$ cat config.mk
export PLATFORM = ihp-sg13g2
export DESIGN_NAME = full_adder_1b
export DESIGN_NICKNAME = d
export VERILOG_FILES = /design/src/rtl/full_adder_1b.sv
export SDC_FILE = /design/constraint.sdc
export NUM_CORES = 1
export LEC_CHECK = 0
export BUFFER_PORTS_ARGS = -buffer_cell sg13g2_buf_2
export CAP_MARGIN = 25
export CORE_ASPECT_RATIO = 1.4
export CORE_MARGIN = 22
export CORE_UTILIZATION = 30
export CTS_CLUSTER_SIZE = 7
export DETAILED_ROUTE_END_ITERATION = 12
export PLACE_DENSITY_LB_ADDON = 0.12
export SLEW_MARGIN = 5
export SYNTH_ARGS = -nofsm -noshare
export SYNTH_HDL_FRONTEND = slang
export SYNTH_SLANG_ARGS = --single-unit
$ cat constraint.sdc
create_clock -name clk -period 1.25 [get_ports clk]
set_clock_uncertainty 0.05 [all_clocks]
set_input_delay 0.25 -clock clk [delete_from_list [all_inputs] [get_ports clk]]
set_output_delay 0.25 -clock clk [all_outputs]
set_load 0.01 [all_outputs]
$ cat src/rtl/full_adder_1b.sv
// full_adder_1b: 1-bit full adder with zero-latency sum/carry outputs, a registered
// result stage and saturating operation/carry statistics counters.
module full_adder_1b #(
    parameter int CNT_W = 8
) (
    input  logic             clk,
    input  logic             rst_n,
    input  logic             a,
    input  logic             b,
    input  logic             c_in,
    input  logic             en,
    input  logic             clr,
    output logic             s,
    output logic             c_out,
    output logic             s_q,
    output logic             c_out_q,
    output logic             valid_q,
    output logic [CNT_W-1:0] op_cnt,
    output logic [CNT_W-1:0] carry_cnt
);

    localparam logic [CNT_W-1:0] CNT_MAX = {CNT_W{1'b1}};
    localparam logic [CNT_W-1:0] CNT_ONE = CNT_W'(1);

    logic             w_s;
    logic             w_c;
    logic             r_s;
    logic             r_c;
    logic             r_valid;
    logic [CNT_W-1:0] r_op_cnt;
    logic [CNT_W-1:0] r_carry_cnt;

    // Pure gates with no clock or reset dependence so ripple chains see zero latency.
    assign w_s = a ^ b ^ c_in;
    assign w_c = (a & b) | (a & c_in) | (b & c_in);

    assign s         = w_s;
    assign c_out     = w_c;
    assign s_q       = r_s;
    assign c_out_q   = r_c;
    assign valid_q   = r_valid;
    assign op_cnt    = r_op_cnt;
    assign carry_cnt = r_carry_cnt;

    // NOTE: flops use non-blocking assignments so every register samples pre-edge values.
    always_ff @(posedge clk or negedge rst_n) begin
        if (!rst_n) begin
            r_s     <= 1'b0;
            r_c     <= 1'b0;
            r_valid <= 1'b0;
        end else if (en) begin
            r_s     <= w_s;
            r_c     <= w_c;
            r_valid <= 1'b1;
        end else begin
            r_valid <= 1'b0;
        end
    end

    // clr wins over en; each counter sticks at all-ones independently.
    always_ff @(posedge clk or negedge rst_n) begin
        if (!rst_n) begin
            r_op_cnt    <= '0;
            r_carry_cnt <= '0;
        end else if (clr) begin
            r_op_cnt    <= '0;
            r_carry_cnt <= '0;
        end else if (en) begin
            if (r_op_cnt != CNT_MAX) begin
                r_op_cnt <= r_op_cnt + CNT_ONE;
            end
            if (w_c && (r_carry_cnt != CNT_MAX)) begin
                r_carry_cnt <= r_carry_cnt + CNT_ONE;
            end
        end
    end

endmodule

==> results of run 1 <==
-- report_power, final --
| part | switching [uW] | internal (uW) | total, uW |
|---|---|---|---|
| clock | 142 | 149 | 292 |
| sequential | 9.86 | 842 | 851 |
| combinational | 46.2 | 35.7 | 81.9 |
| total | 198 | 1030 | 1230 |
-- stage by stage --
| stage | util [%] | cells |
|---|---|---|
| floorplan | - | 101 |
| global placement | 35.93 | 131 |
| detailed placement | 35.93 | 131 |
| CTS | 37.33 | 137 |
| global route | 37.33 | 137 |
| finish | 37.33 | 137 |
-- state kept, by name, summed over array words and instances (netlist names) --
signal and cells:
op_cnt 8, c_out_q 1, valid_q 1, s_q 1, carry_cnt 8
-- cell families after synthesis --
family,count (synthesis),synth area share (%)
and+or+nand+nor,51,26.58
AOI/OAI and AO/OA,18,10.50
DFF,19,53.89
buffers and inverters,6,2.101
muxes,5,5.252
xor gates and xnor gates,2,1.681
-- layer usage --
metal	vias to the layer above	global-route usage (%)	wire, um
Metal1	442	-	-
Metal2	349	10.36	2123
Metal3	9	5.056	1385
Metal5	-	0	0
Metal4	0	0	55
-- worst reg2reg max path: stages, from the launching register on --
cell,delay (ps)
dfrbpq_1,230
nand3_1,150
nor3_1,210
mux2_1,200
nor2b_1,70
-- worst max path at each step --
stage	slack [ps]	start	endpoint	depth (start not counted)
3_3_place_gp	120	en	op_cnt[6]	5
5_1_grt	140	op_cnt[0]	op_cnt[6]	4
3_5_place_dp	100	c_in	carry_cnt[7]	5
4_1_cts	200	op_cnt[0]	op_cnt[6]	4
2_1_floorplan	270	c_in	carry_cnt[6]	4
6_report	210	op_cnt[0]	op_cnt[6]	4
-- placed cells by master (no fill, tap or decap), drive strengths merged, types with 4 or more instances in the layout --
cell type / synthesis / layout
buf: 2 / 37
nor3: 10 / 10
nor2: 11 / 11
dfrbpq: 19 / 19
inv: 4 / 5
nor2b: 4 / 4
nand2: 10 / 10
and3: 4 / 4
mux2: 5 / 5
a21oi: 12 / 12
-- layout make-up --
type / count / area [um2]
fillers: 365 / 3478
flip-flops and latches: 19 / 930.8
multi-input cells: 76 / 760.2
repair buffers: 32 / 281.2
clock buffers: 5 / 72.58
inverters: 4 / 21.77
clock inverters: 1 / 5.443
==> summary.txt, run 1 <==
Run status
  – Status: complete, no violations

Routing
  – Post-DRT Antenna Nets: 0
  – Vias per inst: 5.839
  – Iter 0 DRT Violations: 16
  – DR pass1 iterations: 4
  – Routed wire length: around 3.6 mm
  – Drt drc: 0
  – WL/cell: 26.01 um
  – Vias: 800

STA
  – Max-fanout violation count: 0
  – Post-layout min period: 1037 ps
  – Max-slew violations: 0
  – Fin crit share: 82.98%
  – FMAX: 964.1 MHz
  – Setup TNS Final: 0 ps
  – Normalized max-slew margin: around nine tenths
  – Worst hold slack: 193.9 ps
  – Final Setup Violations: 0
  – Final hold vios: 0
  – Final WS setup: between 200 and 250 ps
  – Slew @ Worst Pin: 209.4 ps
  – RSZ-0062 raised after global routing: no

CTS
  – # H-tree levels: 2
  – CTS buffer count: 5
  – Clock root buffer: buf_4
  – Clock transition at the registers of the reported paths: 40 ps
  – CTS tree: built
  – Clock buffer depth: 2
  – Hold Buf Count CTS: 0
  – Postcts setup bufs: 0
  – Worst skew pair latency: 190 ps
  – Post-CTS Resized: 0
  – CTS sink count: 19

Setup path
  – Crit Path Category: flip-flop to flip-flop
  – Data arrival, critical path: 1060 ps
  – Crit Reg-Reg Startpoint: op_cnt[0]
  – Worst Reg-to-Reg Cells: 4
  – Peak fanout along the critical path: 6
  – Delay of the slowest critical-path stage: about 230 ps
  – Critical path, cell by cell: nand3_1 > nor3_1 > mux2_1 > nor2b_1
  – Critical path endpoint category: flip-flop
  – CP Launch Type: flip-flop
  – Worst Path Required: 1270 ps
  – FF-to-FF setup slack: 210 ps
  – Worst Path Buf+Inv: 0
  – Worst R2R End: op_cnt[6]
  – Cell family with most CP delay: simple AND/OR/NAND/NOR gates
  – CP max stage cell: dfrbpq_1

Finish
  – Nets: roughly 150
  – Proportion of layout cells with a drive suffix above 1: approximately 24%
  – Post-synthesis to final-layout area growth: 19.96%
  – Ant diodes: 0
  – Cell area after layout: 2072 um2

Placement
  – Dpl ws: 102.2 ps
  – Routability Congestion: 0.4888
  – Port Buf Inserts: 27
  – Dpl cell area: 1994 um2
  – Detail Placement HPWL: between 2 and 3 mm

GRT
  – Antenna violations before repair: 0
  – GRT Util Overall: 3.652%
  – First-pass GRT wire length: 5.544 mm
  – Largest net degree at the start of global routing: 9
  – Total congestion overflow: 0
  – Vias in the first global route: 826

Floorplanning
  – Tap cells: 0
  – Horiz. Die Dim: 108.1 um
  – Die Footprint: 14470 um2
  – Die height: 133.8 um
  – IO Pins: 28
  – Starting Density: a little under a third
  – Row count: 23
  – Core region area: 5550 um2

Synthesis
  – Yosys cell types: 20
  – Synthesis-stage register bit count: 19
  – Synth Warn #: 1
  – Seq/Total Area, Yosys: a little over half
  – Count leader, synth: dfrbpq_1
  – Share of the synthesized area in the top cell type: 53.89%
  – Cell count after synthesis: 101
  – Area leader, netlist: dfrbpq_1
  – Commonest cells in the synthesized netlist: dfrbpq_1 (19), a21oi_1 (11), nor2_1 (11)
  – Syn_area_per_cell: 17.10 um2
  – Post-synth design cell area: roughly 1700 um2
  – Area contributors post-synth: dfrbpq_1 (54%), a21oi_1 (5.8%), mux2_1 (5.3%)
  – Synthesized Nets: 108
  – Primary FF master, synth: dfrbpq_1

Worst hold path
  – WHS Path Cells: 2
  – WHS Endpoint: carry_cnt[2]
  – Hold Path Class: input port to flip-flop
  – Worst hold path startpoint: clr

Power and ir drop
  – Pwr Density: between 500 and 600 nW/um2
  – LEAKAGE: 0.2238 uW
  – Tot Pwr: 1225 uW
  – Maximum VDD drop: roughly 2.4 mV

Run
  – Max-Cap Viols: 0
No activity file was read; power rests on OpenSTA's default activity.
==> run 2, diff against run 1 <==
Clock period 1.25 ns to 0.9 ns, I/O delays scaled along.
==> run 2 against run 1 <==
The run now ends with setup timing unresolved. Register-to-register slack got worse by 230 ps. Via count rose by 18%. Combinational power rose by 100%. Maximum frequency rose by 13%. Clock-buffer cell count rose by 1. Sequential power rose by 39%. Critical endpoint unchanged. Worst setup slack got worse by 230 ps. Global-route usage rose by 0.27 points. Largest power group unchanged. Sequential share of layout area fell by 7.5 points.
==> summary.txt, run 2 (synthesized netlist as in run 1, its figures left out) <==
Worst hold path
  – WHS Path Cells: 2 (unchanged)
  – Hold Path Class: input port to flip-flop (unchanged)

GRT
  – Largest net degree at the start of global routing: 9 (unchanged)
  – Total congestion overflow: 0 (unchanged)
  – First-pass GRT wire length: 5.997 mm (was 5.544 mm)
  – Antenna violations before repair: 0 (unchanged)
  – Vias in the first global route: 936 (was 826)
  – GRT Util Overall: 3.923% (was 3.652%)

STA
  – Post-layout min period: 916.9 ps (was 1037 ps)
  – Normalized max-slew margin: 93.16% (was 91.65%)
  – Final hold vios: 0 (unchanged)
  – Fin crit share: 101.9% (was 82.98%)
  – RSZ-0062 raised after global routing: yes (was no)
  – FMAX: 1091 MHz (was 964.1 MHz)
  – Final WS setup: -16.90 ps (was 212.8 ps)
  – Max-fanout violation count: 0 (unchanged)
  – Slew @ Worst Pin: 171.4 ps (was 209.4 ps)
  – Worst hold slack: 130.7 ps (was 193.9 ps)
  – Final Setup Violations: 1 (was 0)
  – Max-slew violations: 0 (unchanged)

Floorplanning
  – Row count: 23 (unchanged)
  – IO Pins: 28 (unchanged)
  – Tap cells: 0 (unchanged)
  – Core region area: 5550 um2 (unchanged)
  – Starting Density: 31.12% (unchanged)
  – Die height: 133.8 um (unchanged)
  – Die Footprint: 14470 um2 (unchanged)
  – Horiz. Die Dim: 108.1 um (unchanged)

CTS
  – CTS tree: built (unchanged)
  – Hold Buf Count CTS: 0 (unchanged)
  – Clock root buffer: buf_4 (unchanged)
  – CTS sink count: 19 (unchanged)
  – Clock transition at the registers of the reported paths: 40 ps (about the same)
  – # H-tree levels: 2 (unchanged)
  – CTS buffer count: 5 (unchanged)
  – Worst skew pair latency: 190 ps (about the same)
  – Clock buffer depth: 2 (unchanged)

Placement
  – Dpl ws: -130.8 ps (was 102.2 ps)
  – Routability Congestion: 0.4877 (was 0.4888)
  – Port Buf Inserts: 27 (unchanged)
  – Detail Placement HPWL: 3.100 mm (was 2.706 mm)
  – Dpl cell area: 2208 um2 (was 1994 um2)

Power and ir drop
  – Maximum VDD drop: 3.434 mV (was 2.385 mV)
  – Tot Pwr: 1765 uW (was 1225 uW)
  – LEAKAGE: 0.1970 uW (was 0.2238 uW)
  – Pwr Density: 701.7 nW/um2 (was 591.3 nW/um2)

Routing
  – Routed Metal2 length: 2.487 mm (was 2.123 mm)
  – DR pass1 iterations: 4 (unchanged)
  – Routed wl Metal3: 1.526 mm (was 1.385 mm)
  – Iter 0 DRT Violations: 40 (was 16)
  – Routed wire length: 4.080 mm (was 3.564 mm)
  – Vias: 944 (was 800)
  – Vias per inst: 5.364 (was 5.839)
  – Post-DRT Antenna Nets: 0 (unchanged)
  – Metal4 wire len: 67 um (was 55 um)
  – WL/cell: 23.18 um (was 26.01 um)
  – Drt drc: 0 (unchanged)

Finish
  – Most frequent cells in the layout: buf_2 (37), buf_1 (30), dfrbpq_1 (13) (was buf_2 (27), dfrbpq_1 (19), nor2_1 (11), a21oi_1 (11))
  – Cell area after layout: 2515 um2 (was 2072 um2)
  – Post-synthesis to final-layout area growth: 45.59% (was 19.96%)
  – Fill count: 366 (was 365)
  – Fin util: 45.31% (was 37.33%)
  – Proportion of layout cells with a drive suffix above 1: 38.64% (was 24.09%)
  – Nets: 183 (was 145)
  – Ant diodes: 0 (unchanged)
  – Most common library cell in the layout ignoring fill and taps: buf_2 (unchanged)

Setup path
  – Data arrival, critical path: 940 ps (was 1060 ps)
  – Worst Reg-to-Reg Cells: 5 (was 4)
  – Cell family with most CP delay: simple AND/OR/NAND/NOR gates (unchanged)
  – CP max stage cell: dfrbpq_1 (unchanged)
  – Worst path depth: 5 (was 4)
  – Worst Path Buf+Inv: 1 (was 0)
  – FF-to-FF setup slack: -20 ps (was 210 ps)
  – Critical path, cell by cell: nand3_1 > buf_4 > nor3_2 > mux2_1 > nor2b_1 (was nand3_1 > nor3_1 > mux2_1 > nor2b_1)
  – Crit Path Category: flip-flop to flip-flop (unchanged)
  – Delay of the slowest critical-path stage: 190 ps (was 230 ps)
  – Worst Path Required: 920 ps (was 1270 ps)
  – Critical path endpoint category: flip-flop (unchanged)
  – Peak fanout along the critical path: 3 (was 6)
  – CP Launch Type: flip-flop (unchanged)

Run status
  – Violated checks: setup timing
  – Status: finished with violations (was complete, no violations)

Run
  – Max-Cap Viols: 0 (unchanged)
-- run 2: per-layer routing --
metal	GRT usage, %	up-vias	part of all wire, %
Metal3	5.518	7	37
Metal4	0	0	1.6
Metal1	-	519	-
Metal5	0	-	0
Metal2	11.01	418	61
-- run 2: report_power, final --
| group | internal (uW) | switching (uW) | total (uW) |
|---|---|---|---|
| clock network | 220 | 197 | 417 |
| registers | 1170 | 9.73 | 1180 |
| logic | 83.0 | 82.7 | 166 |
| total | 1480 | 289 | 1760 |
-- run 2: final timing paths --
| path | start | endpoint |
|---|---|---|
| min | clr | carry_cnt[0] |
| max in group asynchronous | rst_n | s_q |
| min in group asynchronous | rst_n | carry_cnt[2] |
| max | op_cnt[1] | op_cnt[6] |
| max reg2reg | op_cnt[1] | op_cnt[6] |
| min reg2reg | s_q | s_q |
-- run 2: metrics by stage --
| step | instances | setup TNS, ps |
|---|---|---|
| after floorplan | 101 | -0.7872 |
| after global placement | 157 | -765.5 |
| after detailed placement | 157 | -961.1 |
| after CTS | 165 | -64.67 |
| after global routing | 176 | -290.6 |
| final | 176 | -16.90 |
-- run 2: what timing repair did --
item | CTS | global route
gates resized for setup | 0 | 28
setup endpoints to repair | 6 | 17
pin swaps | 2 | 12
setup buffers | 1 | 11
-- run 2: cell type report --
class	count	area, um2	share of cell area, %
inverter	4	23.59	0.9380
clock inverter	1	5.443	0.2165
timing repair buffer	70	631.4	25.11
multi-input combinational	76	832.8	33.12
sequential	19	941.7	37.45
clock buffer	6	79.83	3.175
